$ cat src/rtl/alu_pkg.sv
// Shared types for the ALU sequencer: opcode encoding (equal to the big-mux
// input index) and the sequencer FSM states.
package alu_pkg;

   localparam int WIDTH_DEF   = 8;
   localparam int OPW_DEF     = 3;
   localparam int NUM_OPS_DEF = 8;

   typedef enum logic [2:0] {
      OP_ADD  = 3'd0,
      OP_SUB  = 3'd1,
      OP_OR   = 3'd2,
      OP_AND  = 3'd3,
      OP_XOR  = 3'd4,
      OP_SHL  = 3'd5,
      OP_SHR  = 3'd6,
      OP_PASS = 3'd7
   } op_e;

   typedef enum logic [1:0] {
      IDLE = 2'd0,
      EXEC = 2'd1,
      RESP = 2'd2
   } state_e;

   function automatic logic op_is_illegal(input int op, input int num_ops);
      return op >= num_ops;
   endfunction

endpackage

$ cat src/rtl/alu_arbiter_rr_arb2.sv
// Two-input round-robin arbiter; on a tie the requester that did not win last
// time is granted. last_grant is held by the parent.
module rr_arb2 (
   input  logic [1:0] valid,
   input  logic       last_grant,
   output logic [1:0] grant
);

   always_comb begin
      grant = valid;
      if (valid == 2'b11) begin
         grant = last_grant ? 2'b01 : 2'b10;
      end
   end

endmodule

$ cat src/rtl/alu_arbiter.sv
// Sequencer for the shared ALU: grants one of two requesters, registers the
// operands/select into the ALU, captures the result and returns it tagged.
//
// Handshakes: a transfer happens on a rising edge where valid && ready are
// both high; ready may depend on valid, valid must never depend on ready.
module alu_arbiter
   import alu_pkg::*;
#(
   parameter int WIDTH   = WIDTH_DEF,
   parameter int OPW     = OPW_DEF,
   parameter int NUM_OPS = NUM_OPS_DEF
) (
   input  logic             clk,
   input  logic             rst,
   input  logic             req0_valid,
   output logic             req0_ready,
   input  logic [OPW-1:0]   req0_op,
   input  logic [WIDTH-1:0] req0_a,
   input  logic [WIDTH-1:0] req0_b,
   input  logic             req1_valid,
   output logic             req1_ready,
   input  logic [OPW-1:0]   req1_op,
   input  logic [WIDTH-1:0] req1_a,
   input  logic [WIDTH-1:0] req1_b,
   output logic [OPW-1:0]   alu_sel,
   output logic [WIDTH-1:0] alu_a,
   output logic [WIDTH-1:0] alu_b,
   input  logic [WIDTH-1:0] alu_result,
   output logic             rsp_valid,
   input  logic             rsp_ready,
   output logic             rsp_id,
   output logic [WIDTH-1:0] rsp_data,
   output logic             rsp_err,
   output state_e           dbg_state
);

   state_e           state_q, state_d;
   logic [OPW-1:0]   sel_q, sel_d;
   logic [WIDTH-1:0] a_q, a_d;
   logic [WIDTH-1:0] b_q, b_d;
   logic             id_q, id_d;
   logic             err_q, err_d;
   logic             last_grant_q, last_grant_d;
   logic             rsp_valid_q, rsp_valid_d;
   logic             rsp_id_q, rsp_id_d;
   logic [WIDTH-1:0] rsp_data_q, rsp_data_d;
   logic             rsp_err_q, rsp_err_d;

   logic [1:0]       grant;
   logic [1:0]       ready;
   logic [OPW-1:0]   op_in;
   logic [WIDTH-1:0] a_in;
   logic [WIDTH-1:0] b_in;

   rr_arb2 u_arb (
      .valid      ({req1_valid, req0_valid}),
      .last_grant (last_grant_q),
      .grant      (grant)
   );

   assign ready      = (state_q == IDLE && !rst) ? grant : 2'b00;
   assign req0_ready = ready[0];
   assign req1_ready = ready[1];

   assign op_in = grant[1] ? req1_op : req0_op;
   assign a_in  = grant[1] ? req1_a  : req0_a;
   assign b_in  = grant[1] ? req1_b  : req0_b;

   always_comb begin
      state_d      = state_q;
      sel_d        = sel_q;
      a_d          = a_q;
      b_d          = b_q;
      id_d         = id_q;
      err_d        = err_q;
      last_grant_d = last_grant_q;
      rsp_valid_d  = rsp_valid_q;
      rsp_id_d     = rsp_id_q;
      rsp_data_d   = rsp_data_q;
      rsp_err_d    = rsp_err_q;
      unique case (state_q)
         IDLE: begin
            if (|ready) begin
               sel_d        = op_in;
               a_d          = a_in;
               b_d          = b_in;
               id_d         = grant[1];
               err_d        = op_is_illegal(int'(op_in), NUM_OPS);
               last_grant_d = grant[1];
               state_d      = EXEC;
            end
         end
         EXEC: begin
            // The mux output is only trusted here, one cycle after the select settles.
            rsp_data_d  = err_q ? '0 : alu_result;
            rsp_id_d    = id_q;
            rsp_err_d   = err_q;
            rsp_valid_d = 1'b1;
            state_d     = RESP;
         end
         RESP: begin
            if (rsp_ready) begin
               rsp_valid_d = 1'b0;
               state_d     = IDLE;
            end
         end
         default: state_d = IDLE;
      endcase
   end

   always_ff @(posedge clk) begin
      if (rst) begin
         state_q      <= IDLE;
         sel_q        <= '0;
         a_q          <= '0;
         b_q          <= '0;
         id_q         <= 1'b0;
         err_q        <= 1'b0;
         last_grant_q <= 1'b1;
         rsp_valid_q  <= 1'b0;
         rsp_id_q     <= 1'b0;
         rsp_data_q   <= '0;
         rsp_err_q    <= 1'b0;
      end else begin
         state_q      <= state_d;
         sel_q        <= sel_d;
         a_q          <= a_d;
         b_q          <= b_d;
         id_q         <= id_d;
         err_q        <= err_d;
         last_grant_q <= last_grant_d;
         rsp_valid_q  <= rsp_valid_d;
         rsp_id_q     <= rsp_id_d;
         rsp_data_q   <= rsp_data_d;
         rsp_err_q    <= rsp_err_d;
      end
   end

   assign alu_sel   = sel_q;
   assign alu_a     = a_q;
   assign alu_b     = b_q;
   assign rsp_valid = rsp_valid_q;
   assign rsp_id    = rsp_id_q;
   assign rsp_data  = rsp_data_q;
   assign rsp_err   = rsp_err_q;
   assign dbg_state = state_q;

endmodule
$ cat config.mk
export PLATFORM = asap7
export DESIGN_NAME = alu_arbiter
export DESIGN_NICKNAME = d
export VERILOG_FILES = /design/src/rtl/alu_pkg.sv /design/src/rtl/alu_arbiter_rr_arb2.sv /design/src/rtl/alu_arbiter.sv
export SDC_FILE = /design/constraint.sdc
export NUM_CORES = 1
export LEC_CHECK = 0
export BUFFER_PORTS_ARGS = -buffer_cell BUFx4_ASAP7_75t_R
export CORE_MARGIN = 1.2
export CORE_UTILIZATION = 25
export CORNER = BC
export DETAILED_ROUTE_END_ITERATION = 6
export SYNTH_ARGS = -nofsm -noshare
export SYNTH_HDL_FRONTEND = slang
export SYNTH_HIERARCHICAL = 1
export SYNTH_MINIMUM_KEEP_SIZE = 0
export SYNTH_SLANG_ARGS = --single-unit
$ cat constraint.sdc
# times in ps, capacitances in fF
create_clock -name clk -period 140 [get_ports clk]
set_input_delay 28 -clock clk [delete_from_list [all_inputs] [get_ports clk]]
set_output_delay 28 -clock clk [all_outputs]
set_load 1 [all_outputs]
==> qor.txt, run 1 <==
OUTCOME
------------------------------------------------------------------------------
Status                                                            complete, but fails checks
Violations in the final reports                                   setup timing

ROUTE
------------------------------------------------------------------------------
Iter 0 DRT Violations                                                       46
Average via count per standard cell                                       5.54
Residual DRC                                                                 0
First drt pass iteration count                                               2
Detailed Route WL                                                       612 um
Post-detailed-route count of antenna-violating nets                          0
Vias after detailed routing                                              2,038
Routed wire per std cell                                               1.66 um

WORST SETUP PATH
------------------------------------------------------------------------------
CP endpoint kind                                                  primary output
Maximum fanout count along the critical path                                 3
Reg-to-reg slack, setup                                                 -30 ps
Required time reported for the critical path endpoint                   112 ps
Cells on worst reg2reg path                                                  8
Worst setup SP type                                                  flip-flop
Arr. time, crit path                                                    155 ps
Startpoint of the most critical register-to-register path         last_grant_q
Worst reg2reg endpoint                                              alu_sel[1]
Worst Path Class, Setup                                           flip-flop to primary output
Launch point of the critical path                                 last_grant_q

TIMING
------------------------------------------------------------------------------
Final critical path time including I/O delays and setup                 183 ps
Worst Slack Setup Final                                               -42.5 ps
Achievable frequency                                                  5480 MHz
Final cycle utilization of the critical path                              130%
Headroom to the max-slew limit                                           82.6%
RSZ-0062 raised after global routing                                      true
Final Setup Violations                                                      27
Transition time of the tightest slew-check pin                         55.7 ps
Slew Limit Fails                                                             0
Final worst clock skew                                                 3.29 ps
Number of hold violations in the final report                                0

CLOCK NETWORK
------------------------------------------------------------------------------
TritonCTS buffer count                                                       5
Clock latency reported for the late side of the worst-skew pair          37 ps
Reg clk slew, reported paths                                             24 ps
Number of H-tree levels                                                      2
Root cell of the clock tree                                              BUFx2
Clock tree from TritonCTS                                                 done
TritonCTS sink count                                                        33
Maximum count of clock buffers along a single path                           2

GRT
------------------------------------------------------------------------------
Grt total ovfl                                                               0
Overall routing resource usage                                           4.99%
Vias in the first global route                                           1,987
Largest net degree at the start of global routing                           31
Global-route wire length before repair                                  945 um

FLOORPLAN
------------------------------------------------------------------------------
I/O pin total                                                               85
Width of the die                                                       12.1 um
Vertical extent of the die                                             12.1 um
Effective utilization at floorplan                                       25.9%
Placeable core area                                                  91.3 um^2
Die ar.                                                               147 um^2
Total number of placement rows                                              35

SYNTHESIS
------------------------------------------------------------------------------
Post-synthesis area per instance                                    0.119 um^2
Async SR Flop Fraction                                                      0%
Top cells by area, synth                                          DFFHQNx1 41%, AO21x1 14%, OA211x2 14%
Cell area after synthesis                                            23.6 um^2
Post-Syn Instances                                                         198
Total number of yosys warnings                                              33
Part of the Yosys area used for sequential elements                      40.7%
Share of Yosys cell area claimed by the top area cell type               40.7%
Post-synthesis net count                                                   249
#FFs+latches synth                                                          33
Top-count cell post-synth                                               AO21x1
Cell taking the most area after synthesis                             DFFHQNx1
Cell types with the highest counts after synthesis                38 x AO21x1, 36 x INVx1, 33 x DFFHQNx1
Most frequently used flop master after synthesis                      DFFHQNx1
Count of cell types in the netlist                                          21

PLACED DESIGN
------------------------------------------------------------------------------
HPWL after DPL                                                          464 um
Count of placed standard cells including taps                              348
Routability congestion estimate from global placement                    0.511
Worst-case setup slack after placement                                -18.7 ps
Number of buffers inserted by port buffering                                83

FINISH
------------------------------------------------------------------------------
Number of diodes added for antenna fixing                                    0
Post-route non-filler standard cell count                                  368
Number of nets in the final layout                                         348
Ratio of cells with drive above 1 in the final layout                    60.1%
Area delta synth->final                                                  56.7%

PWR
------------------------------------------------------------------------------
PnR Total Power                                                        1.03 mW
Power per cell area                                               27,900 nW/um^2
Static leakage                                                         25.5 nW
Worst IR Drop VDD                                                    0.00740 V

MIN PATH
------------------------------------------------------------------------------
Min-delay src                                                              rst
Hold path cells                                                              2
Min-delay worst type                                              input port to flip-flop
Worst hold endpoint                                               last_grant_q

JOB
------------------------------------------------------------------------------
Max Cap Viol                                                                 0

[area by class of cell]
type                    instances  area, um^2
fillers                       478        54.3
inverters                      39        1.90
clock buffers                   8       0.904
multi-input cells             109        11.0
repair buffers                108        11.5
flip-flops and latches         33        9.64
tie cells                       1      0.0437
well taps                      70        2.04
[placed cells by master, fill, tap and decap left out]
cell      instances
AND2x2           19
AND2x4            2
AND3x1            2
AO21x1           38
AO221x1           1
AO32x1            1
AOI211x1          1
AOI21x1           1
BUFx12            2
BUFx12f           1
BUFx2             7
BUFx3            13
BUFx4            79
BUFx4f            4
BUFx6f           10
DFFHQNx1         32
DFFHQNx2          1
INVx1            32
INVx2             5
INVx4             1
INVx6             1
NAND2x2           1
NOR2x2            1
NOR3x2            1
OA211x2          28
OA21x2            3
OR3x1            10
TIELOx1           1
[logic make-up (layout without fill, tap and decap cells)]
kind of cell	count (synthesis)	after routing	share of synthesized area, %
and+or+nand+nor	36	36	14.4
DFF	33	33	40.7
other	1	1	0.185
buffers and inverters	55	155	13.1
AOI/OAI and AO/OA	73	73	31.5
[flip-flops by register name (all words and copies together) (netlist names)]
register / count
alu_sel: 3
alu_a: 8
dbg_state: 2
rsp_id: 1
rsp_data: 8
rsp_valid: 1
alu_b: 8
id_q: 1
last_grant_q: 1
[per-layer routing]
layer / global-route usage (%) / wire length (um) / part of all wire (%) / vias to the layer above
M1: - / - / - / 852
M2: 10.7 / 244 / 40 / 1006
M3: 9.27 / 263 / 43 / 130
M4: 2.30 / 61 / 10 / 50
M5: 2.32 / 43 / 7.0 / 0
M6: 0 / 0 / 0 / 0
M7: 0 / 0 / 0 / -
[worst max-delay path by stage]
stage | end | slack, ps | depth (start not counted)
after floorplan | alu_a[3] | -10 | 7
after detailed placement | alu_sel[2] | -19 | 7
after global routing | req0_ready | -50 | 6
after CTS | req0_ready | -44 | 6
after global placement | alu_a[4] | -17 | 7
final | req0_ready | -43 | 6
[timing repair]
action                                 in CTS  in global routing
setup buffers                               6                  8
endpoints found under the hold margin       0                  1
setup endpoints to repair                  23                 34
pin swaps                                   3                  4
gates resized for setup                    17                 18
hold buffers                                0                  1
[per-stage QoR]
step	hold WS [ps]	TNS [ps]	area (um^2)	utilization, %
2_1_floorplan	23.3	-186	23.7	-
3_3_place_gp	40.6	-331	34.1	37.4
3_5_place_dp	40.4	-338	34.1	37.4
4_1_cts	0.684	-488	36.0	39.4
5_1_grt	8.46	-838	37.0	40.5
6_report	11.2	-645	37.0	40.5
[critical path, stage by stage (launching register included)]
cell	delay, ps
DFFHQNx1	41
INVx2	9
OA21x2	19
INVx2	5
OR3x1	22
INVx1	9
BUFx4f	13
[power by group]
group | switching (mW) | internal (mW)
combinational | 0.127 | 0.208
clock | 0.123 | 0.153
sequential | 0.0131 | 0.408
total | 0.262 | 0.769
Power figures use the tool's default switching activity.
==> run 2: changes to the inputs <==
Settings changed: CTS_BUF_LIST set to BUFx4_ASAP7_75t_R.
==> qor.txt, run 2 (same netlist as run 1, synthesis figures left out) <==
GRT
-------------------------------------------------------------------------------
Vias in the first global route                                            2,049   was 1,987
Overall routing resource usage                                            5.33%   was 4.99%
Grt total ovfl                                                                0   unchanged
Global-route wire length before repair                                  1000 um   was 945 um
Largest net degree at the start of global routing                            31   unchanged

CLOCK NETWORK
-------------------------------------------------------------------------------
Clock latency reported for the late side of the worst-skew pair           40 ps   was 37 ps
Clock tree from TritonCTS                                                  done   unchanged
Reg clk slew, reported paths                                              16 ps   was 24 ps
Number of H-tree levels                                                       2   unchanged
Maximum count of clock buffers along a single path                            2   unchanged
TritonCTS sink count                                                         33   unchanged
TritonCTS buffer count                                                        5   unchanged
Root cell of the clock tree                                               BUFx4   was BUFx2

FLOORPLAN
-------------------------------------------------------------------------------
I/O pin total                                                                85   unchanged
Vertical extent of the die                                              12.1 um   unchanged
Width of the die                                                        12.1 um   unchanged
Effective utilization at floorplan                                        25.9%   unchanged
Placeable core area                                                   91.3 um^2   unchanged
Die ar.                                                                147 um^2   unchanged
Total number of placement rows                                               35   unchanged

TIMING
-------------------------------------------------------------------------------
Final critical path time including I/O delays and setup                  184 ps   was 183 ps
Final Setup Violations                                                       24   was 27
Headroom to the max-slew limit                                            90.2%   was 82.6%
Number of hold violations in the final report                                 0   unchanged
Final cycle utilization of the critical path                               131%   was 130%
RSZ-0062 raised after global routing                                       true   unchanged
Worst Slack Setup Final                                                -43.8 ps   was -42.5 ps
Transition time of the tightest slew-check pin                          31.5 ps   was 55.7 ps
Slew Limit Fails                                                              0   unchanged
Achievable frequency                                                   5440 MHz   was 5480 MHz
Final worst clock skew                                                  2.14 ps   was 3.29 ps

OUTCOME
-------------------------------------------------------------------------------
Violations in the final reports                                    setup timing   unchanged
Status                                                             complete, but fails checks   unchanged

WORST SETUP PATH
-------------------------------------------------------------------------------
CP endpoint kind                                                   primary output   unchanged
Arr. time, crit path                                                     156 ps   was 155 ps
Top Family by Delay on Critical Path                                 flip-flops   unchanged
Required time reported for the critical path endpoint                    112 ps   about the same
Maximum fanout count along the critical path                                  3   unchanged
Cells on worst reg2reg path                                                   8   unchanged
Launch point of the critical path                                  last_grant_q   unchanged
Worst reg2reg endpoint                                                 alu_a[7]   was alu_sel[1]
Chain of cells forming the critical path                           INVx2 > OA21x2 > INVx2 > OR3x1 > INVx1 > BUFx4f   unchanged
Delay of the slowest critical-path stage                                  39 ps   was 41 ps
Worst Path Class, Setup                                            flip-flop to primary output   unchanged
Slowest library cell on the worst path                                 DFFHQNx1   unchanged
CP bufs+invs                                                                  4   unchanged
Reg-to-reg slack, setup                                                  -26 ps   was -30 ps
Startpoint of the most critical register-to-register path          last_grant_q   unchanged
Worst setup SP type                                                   flip-flop   unchanged
Cell type with the highest occurrence count on the critical path          INVx2   unchanged

PWR
-------------------------------------------------------------------------------
PnR Total Power                                                         1.02 mW   was 1.03 mW
Worst IR Drop VDD                                                     0.00577 V   was 0.00740 V
Static leakage                                                          26.5 nW   was 25.5 nW
Power per cell area                                                26,400 nW/um^2   was 27,900 nW/um^2

ROUTE
-------------------------------------------------------------------------------
Residual DRC                                                                  0   unchanged
Average via count per standard cell                                        5.63   was 5.54
M3 Routed Length                                                         282 um   was 263 um
M2 WL                                                                    272 um   was 244 um
Vias after detailed routing                                               2,113   was 2,038
Routed wire per std cell                                                1.77 um   was 1.66 um
Post-detailed-route count of antenna-violating nets                           0   unchanged
Total length of routed M4 wires                                           64 um   was 61 um
First drt pass iteration count                                                2   unchanged
Iter 0 DRT Violations                                                        29   was 46
Detailed Route WL                                                        662 um   was 612 um

MIN PATH
-------------------------------------------------------------------------------
Hold path cells                                                               2   unchanged
Min-delay src                                                               rst   unchanged
Min-delay worst type                                               input port to flip-flop   unchanged
Worst hold endpoint                                                last_grant_q   unchanged

JOB
-------------------------------------------------------------------------------
Max Cap Viol                                                                  0   unchanged

FINISH
-------------------------------------------------------------------------------
Number of nets in the final layout                                          355   was 348
Highest-count cells in the layout ignoring fill and taps           85 x BUFx4, 38 x AO21x1, 32 x INVx1, 32 x DFFHQNx1, 28 x OA211x2   was 79 x BUFx4, 38 x AO21x1, 32 x INVx1, 32 x DFFHQNx1, 28 x OA211x2
Most common cell after layout, fill and taps aside                        BUFx4   unchanged
Summed area of non-filler cells in the final layout                   38.5 um^2   was 37.0 um^2
Ratio of cells with drive above 1 in the final layout                     61.0%   was 60.1%
Area delta synth->final                                                   63.1%   was 56.7%
Number of diodes added for antenna fixing                                     0   unchanged

PLACED DESIGN
-------------------------------------------------------------------------------
Worst-case setup slack after placement                                 -18.7 ps   unchanged
Number of buffers inserted by port buffering                                 83   unchanged
Routability congestion estimate from global placement                     0.511   unchanged
HPWL after DPL                                                           464 um   unchanged
Post-place instance area                                              34.1 um^2   unchanged

run 2: cell count changes in the layout (fill, tap and decap cells not counted), sizes merged:
cell	delta
NOR3	+3
BUF	+2
INV	+2
run 2: cell type report:
class | instances | area [um^2]
clock buffer | 6 | 0.612
clock inverter | 2 | 0.117
fill | 477 | 52.8
inverter | 39 | 1.94
multi-input combinational | 112 | 11.9
sequential | 33 | 9.64
tap | 70 | 2.04
tie | 1 | 0.0437
timing repair buffer | 112 | 12.2
run 2: how the worst max path moves through the flow:
stage / slack [ps] / end / cells past startpoint
after global routing: -50 / req0_ready / 6
after global placement: -17 / alu_a[4] / 7
final: -44 / req0_ready / 6
after CTS: -45 / req0_ready / 6
after floorplan: -10 / alu_a[3] / 7
after detailed placement: -19 / alu_sel[2] / 7
run 2: per-stage QoR:
stage | TNS [ps] | hold WS, ps | cells | utilization [%]
after global routing | -783 | 7.48 | 375 | 42.2
after global placement | -331 | 40.6 | 348 | 37.4
after CTS | -442 | 8.31 | 369 | 40.5
after detailed placement | -338 | 40.4 | 348 | 37.4
final | -617 | 9.47 | 375 | 42.2
after floorplan | -186 | 23.3 | 198 | -
run 2: what timing repair did:
action,in CTS,in global routing
endpoints found under the setup margin,23,33
cloned,5,2
resized for setup,28,27
pin swaps,4,5
hold endpoints to repair,1,0
setup buffers,7,7
hold buffers,1,0
run 2: power by group:
group	switching, mW	internal [mW]	total [mW]
combinational	0.143	0.224	0.366
clock	0.122	0.107	0.229
sequential	0.0131	0.410	0.423
total	0.278	0.741	1.02
run 2: routing by layer:
metal	vias to the layer above	global-route usage [%]	part of all wire (%)
M3	125	9.92	43
M2	1069	11.6	41
M6	0	0	0
M1	869	-	-
M4	50	2.38	9.7
M5	0	2.32	6.3
M7	-	0	0
==> run 3: changes to the inputs <==
Settings changed: CORE_MARGIN 1.2 to 1.
==> qor.txt, run 3 (same netlist as run 1, synthesis figures left out) <==
CLOCK NETWORK
------------------------------------------------------------------------------
Root cell of the clock tree                                              BUFx4   unchanged
TritonCTS sink count                                                        33   unchanged
TritonCTS buffer count                                                       5   unchanged
Reg clk slew, reported paths                                             15 ps   was 16 ps
Clock latency reported for the late side of the worst-skew pair          40 ps   about the same
Clock tree from TritonCTS                                                 done   unchanged
Maximum count of clock buffers along a single path                           2   unchanged
Number of H-tree levels                                                      2   unchanged

FINISH
------------------------------------------------------------------------------
Number of diodes added for antenna fixing                                    0   unchanged
Number of nets in the final layout                                         356   was 355
Post-route non-filler standard cell count                                  375   unchanged
Ratio of cells with drive above 1 in the final layout                    61.3%   was 61.0%
Area delta synth->final                                                  60.6%   was 63.1%
Highest-count cells in the layout ignoring fill and taps          85 x BUFx4, 38 x AO21x1, 32 x INVx1   was 85 x BUFx4, 38 x AO21x1, 32 x INVx1, 32 x DFFHQNx1, 28 x OA211x2
Filler instances                                                           500   was 477
Summed area of non-filler cells in the final layout                  37.9 um^2   was 38.5 um^2
Most common cell after layout, fill and taps aside                       BUFx4   unchanged

FLOORPLAN
------------------------------------------------------------------------------
Placeable core area                                                  91.3 um^2   unchanged
Die ar.                                                               137 um^2   was 147 um^2
Total number of placement rows                                              35   unchanged
Effective utilization at floorplan                                       25.9%   unchanged
Vertical extent of the die                                             11.7 um   was 12.1 um
Width of the die                                                       11.7 um   was 12.1 um
I/O pin total                                                               85   unchanged

TIMING
------------------------------------------------------------------------------
Number of hold violations in the final report                                0   unchanged
Transition time of the tightest slew-check pin                         28.7 ps   was 31.5 ps
Final worst clock skew                                                 2.13 ps   was 2.14 ps
Headroom to the max-slew limit                                           91.0%   was 90.2%
Final cycle utilization of the critical path                              130%   was 131%
Achievable frequency                                                  5510 MHz   was 5440 MHz
Slew Limit Fails                                                             0   unchanged
Worst Slack Setup Final                                               -41.4 ps   was -43.8 ps
Final Setup Violations                                                      24   unchanged
Final critical path time including I/O delays and setup                 181 ps   was 184 ps
RSZ-0062 raised after global routing                                      true   unchanged

PLACED DESIGN
------------------------------------------------------------------------------
Number of buffers inserted by port buffering                                83   unchanged
Count of placed standard cells including taps                              354   was 348
Post-place instance area                                             34.9 um^2   was 34.1 um^2
HPWL after DPL                                                          456 um   was 464 um
Routability congestion estimate from global placement                    0.485   was 0.511

PWR
------------------------------------------------------------------------------
Static leakage                                                         26.3 nW   was 26.5 nW
PnR Total Power                                                       0.998 mW   was 1.02 mW
Power per cell area                                               26,300 nW/um^2   was 26,400 nW/um^2
Worst IR Drop VDD                                                    0.00567 V   was 0.00577 V

WORST SETUP PATH
------------------------------------------------------------------------------
Startpoint of the most critical register-to-register path         last_grant_q   unchanged
Maximum fanout count along the critical path                                 3   unchanged
Worst Path Class, Setup                                           flip-flop to primary output   unchanged
Cells on worst reg2reg path                                                  9   was 8
Required time reported for the critical path endpoint                   112 ps   about the same
Arr. time, crit path                                                    153 ps   was 156 ps
Worst setup SP type                                                  flip-flop   unchanged
Reg-to-reg slack, setup                                                 -27 ps   was -26 ps
Worst reg2reg endpoint                                                alu_a[3]   was alu_a[7]
CP endpoint kind                                                  primary output   unchanged

MIN PATH
------------------------------------------------------------------------------
Min-delay src                                                              rst   unchanged
Min-delay worst type                                              input port to flip-flop   unchanged
Hold path cells                                                              3   was 2
Worst hold endpoint                                                     rsp_id   was last_grant_q

ROUTE
------------------------------------------------------------------------------
Iter 0 DRT Violations                                                       27   was 29
Routed wire per std cell                                               1.60 um   was 1.77 um
M2 WL                                                                   246 um   was 272 um
Total length of routed M4 wires                                          56 um   was 64 um
M3 Routed Length                                                        254 um   was 282 um
Uppermost layer routed                                                      M5   unchanged
Vias after detailed routing                                              2,077   was 2,113
Average via count per standard cell                                       5.54   was 5.63
Detailed Route WL                                                       601 um   was 662 um
Residual DRC                                                                 0   unchanged
First drt pass iteration count                                               4   was 2
Post-detailed-route count of antenna-violating nets                          0   unchanged

GRT
------------------------------------------------------------------------------
Vias in the first global route                                           2,116   was 2,049
Grt total ovfl                                                               0   unchanged
Overall routing resource usage                                           5.54%   was 5.33%
Global-route wire length before repair                                  969 um   was 1000 um
Largest net degree at the start of global routing                           31   unchanged

JOB
------------------------------------------------------------------------------
Max Cap Viol                                                                 0   unchanged

OUTCOME
------------------------------------------------------------------------------
Violations in the final reports                                   setup timing   unchanged
Status                                                            complete, but fails checks   unchanged

-- run 3: how the worst max path moves through the flow --
stage,depth (start not counted),start,slack (ps),to
detailed placement,7,req1_valid,-15,alu_b[4]
finish,6,last_grant_q,-41,req0_ready
global placement,7,req1_valid,-13,alu_a[3]
floorplan,7,last_grant_q,-10,alu_a[3]
CTS,6,last_grant_q,-44,req0_ready
global route,6,last_grant_q,-48,req0_ready
-- run 3: layer usage --
metal | GRT usage [%] | vias to the layer above
M4 | 2.15 | 50
M3 | 10.2 | 136
M5 | 2.83 | 0
M1 | - | 869
M2 | 12.1 | 1022
M7 | 0 | -
M6 | 0 | 0
-- run 3: repair_timing --
item | CTS | global route
hold endpoints to repair | 1 | 0
hold buffers | 1 | 0
setup buffers | 7 | 4
pin swaps | 4 | 4
gates cloned | 4 | 1
resized for setup | 25 | 13
endpoints found under the setup margin | 23 | 33
-- run 3: through the flow --
step           util [%]  setup WS, ps  hold WS [ps]  TNS [ps]
2_1_floorplan         -         -9.76          23.3      -186
3_3_place_gp       38.2         -13.3          40.6      -280
3_5_place_dp       38.2         -14.8          40.5      -306
4_1_cts            40.8         -43.9          11.3      -406
5_1_grt            41.5         -47.5          11.9      -754
6_report           41.5         -41.4          12.1      -599
-- run 3: final cells by class --
| cell class | instances | area [um^2] | share of cell area, % |
|---|---|---|---|
| clock buffers | 6 | 0.612 | 1.61 |
| clock inverters | 1 | 0.0583 | 0.154 |
| inverters | 39 | 1.88 | 4.96 |
| multi-input cells | 110 | 11.2 | 29.5 |
| flip-flops and latches | 33 | 9.65 | 25.5 |
| well taps | 70 | 2.04 | 5.38 |
| tie cells | 1 | 0.0437 | 0.115 |
| repair buffers | 115 | 12.5 | 32.8 |
-- run 3: report_power, final --
group | switching (mW) | total [mW] | internal [mW]
combinational | 0.129 | 0.353 | 0.223
sequential | 0.0136 | 0.424 | 0.411
clock | 0.117 | 0.221 | 0.105
total | 0.260 | 0.998 | 0.739
-- run 3: worst max-delay path, stage by stage, from the launching register on --
cell and delay [ps]:
DFFHQNx1 38, INVx2 9, OA21x2 18, INVx2 5, OR3x1 21, INVx1 9
BUFx4f 13
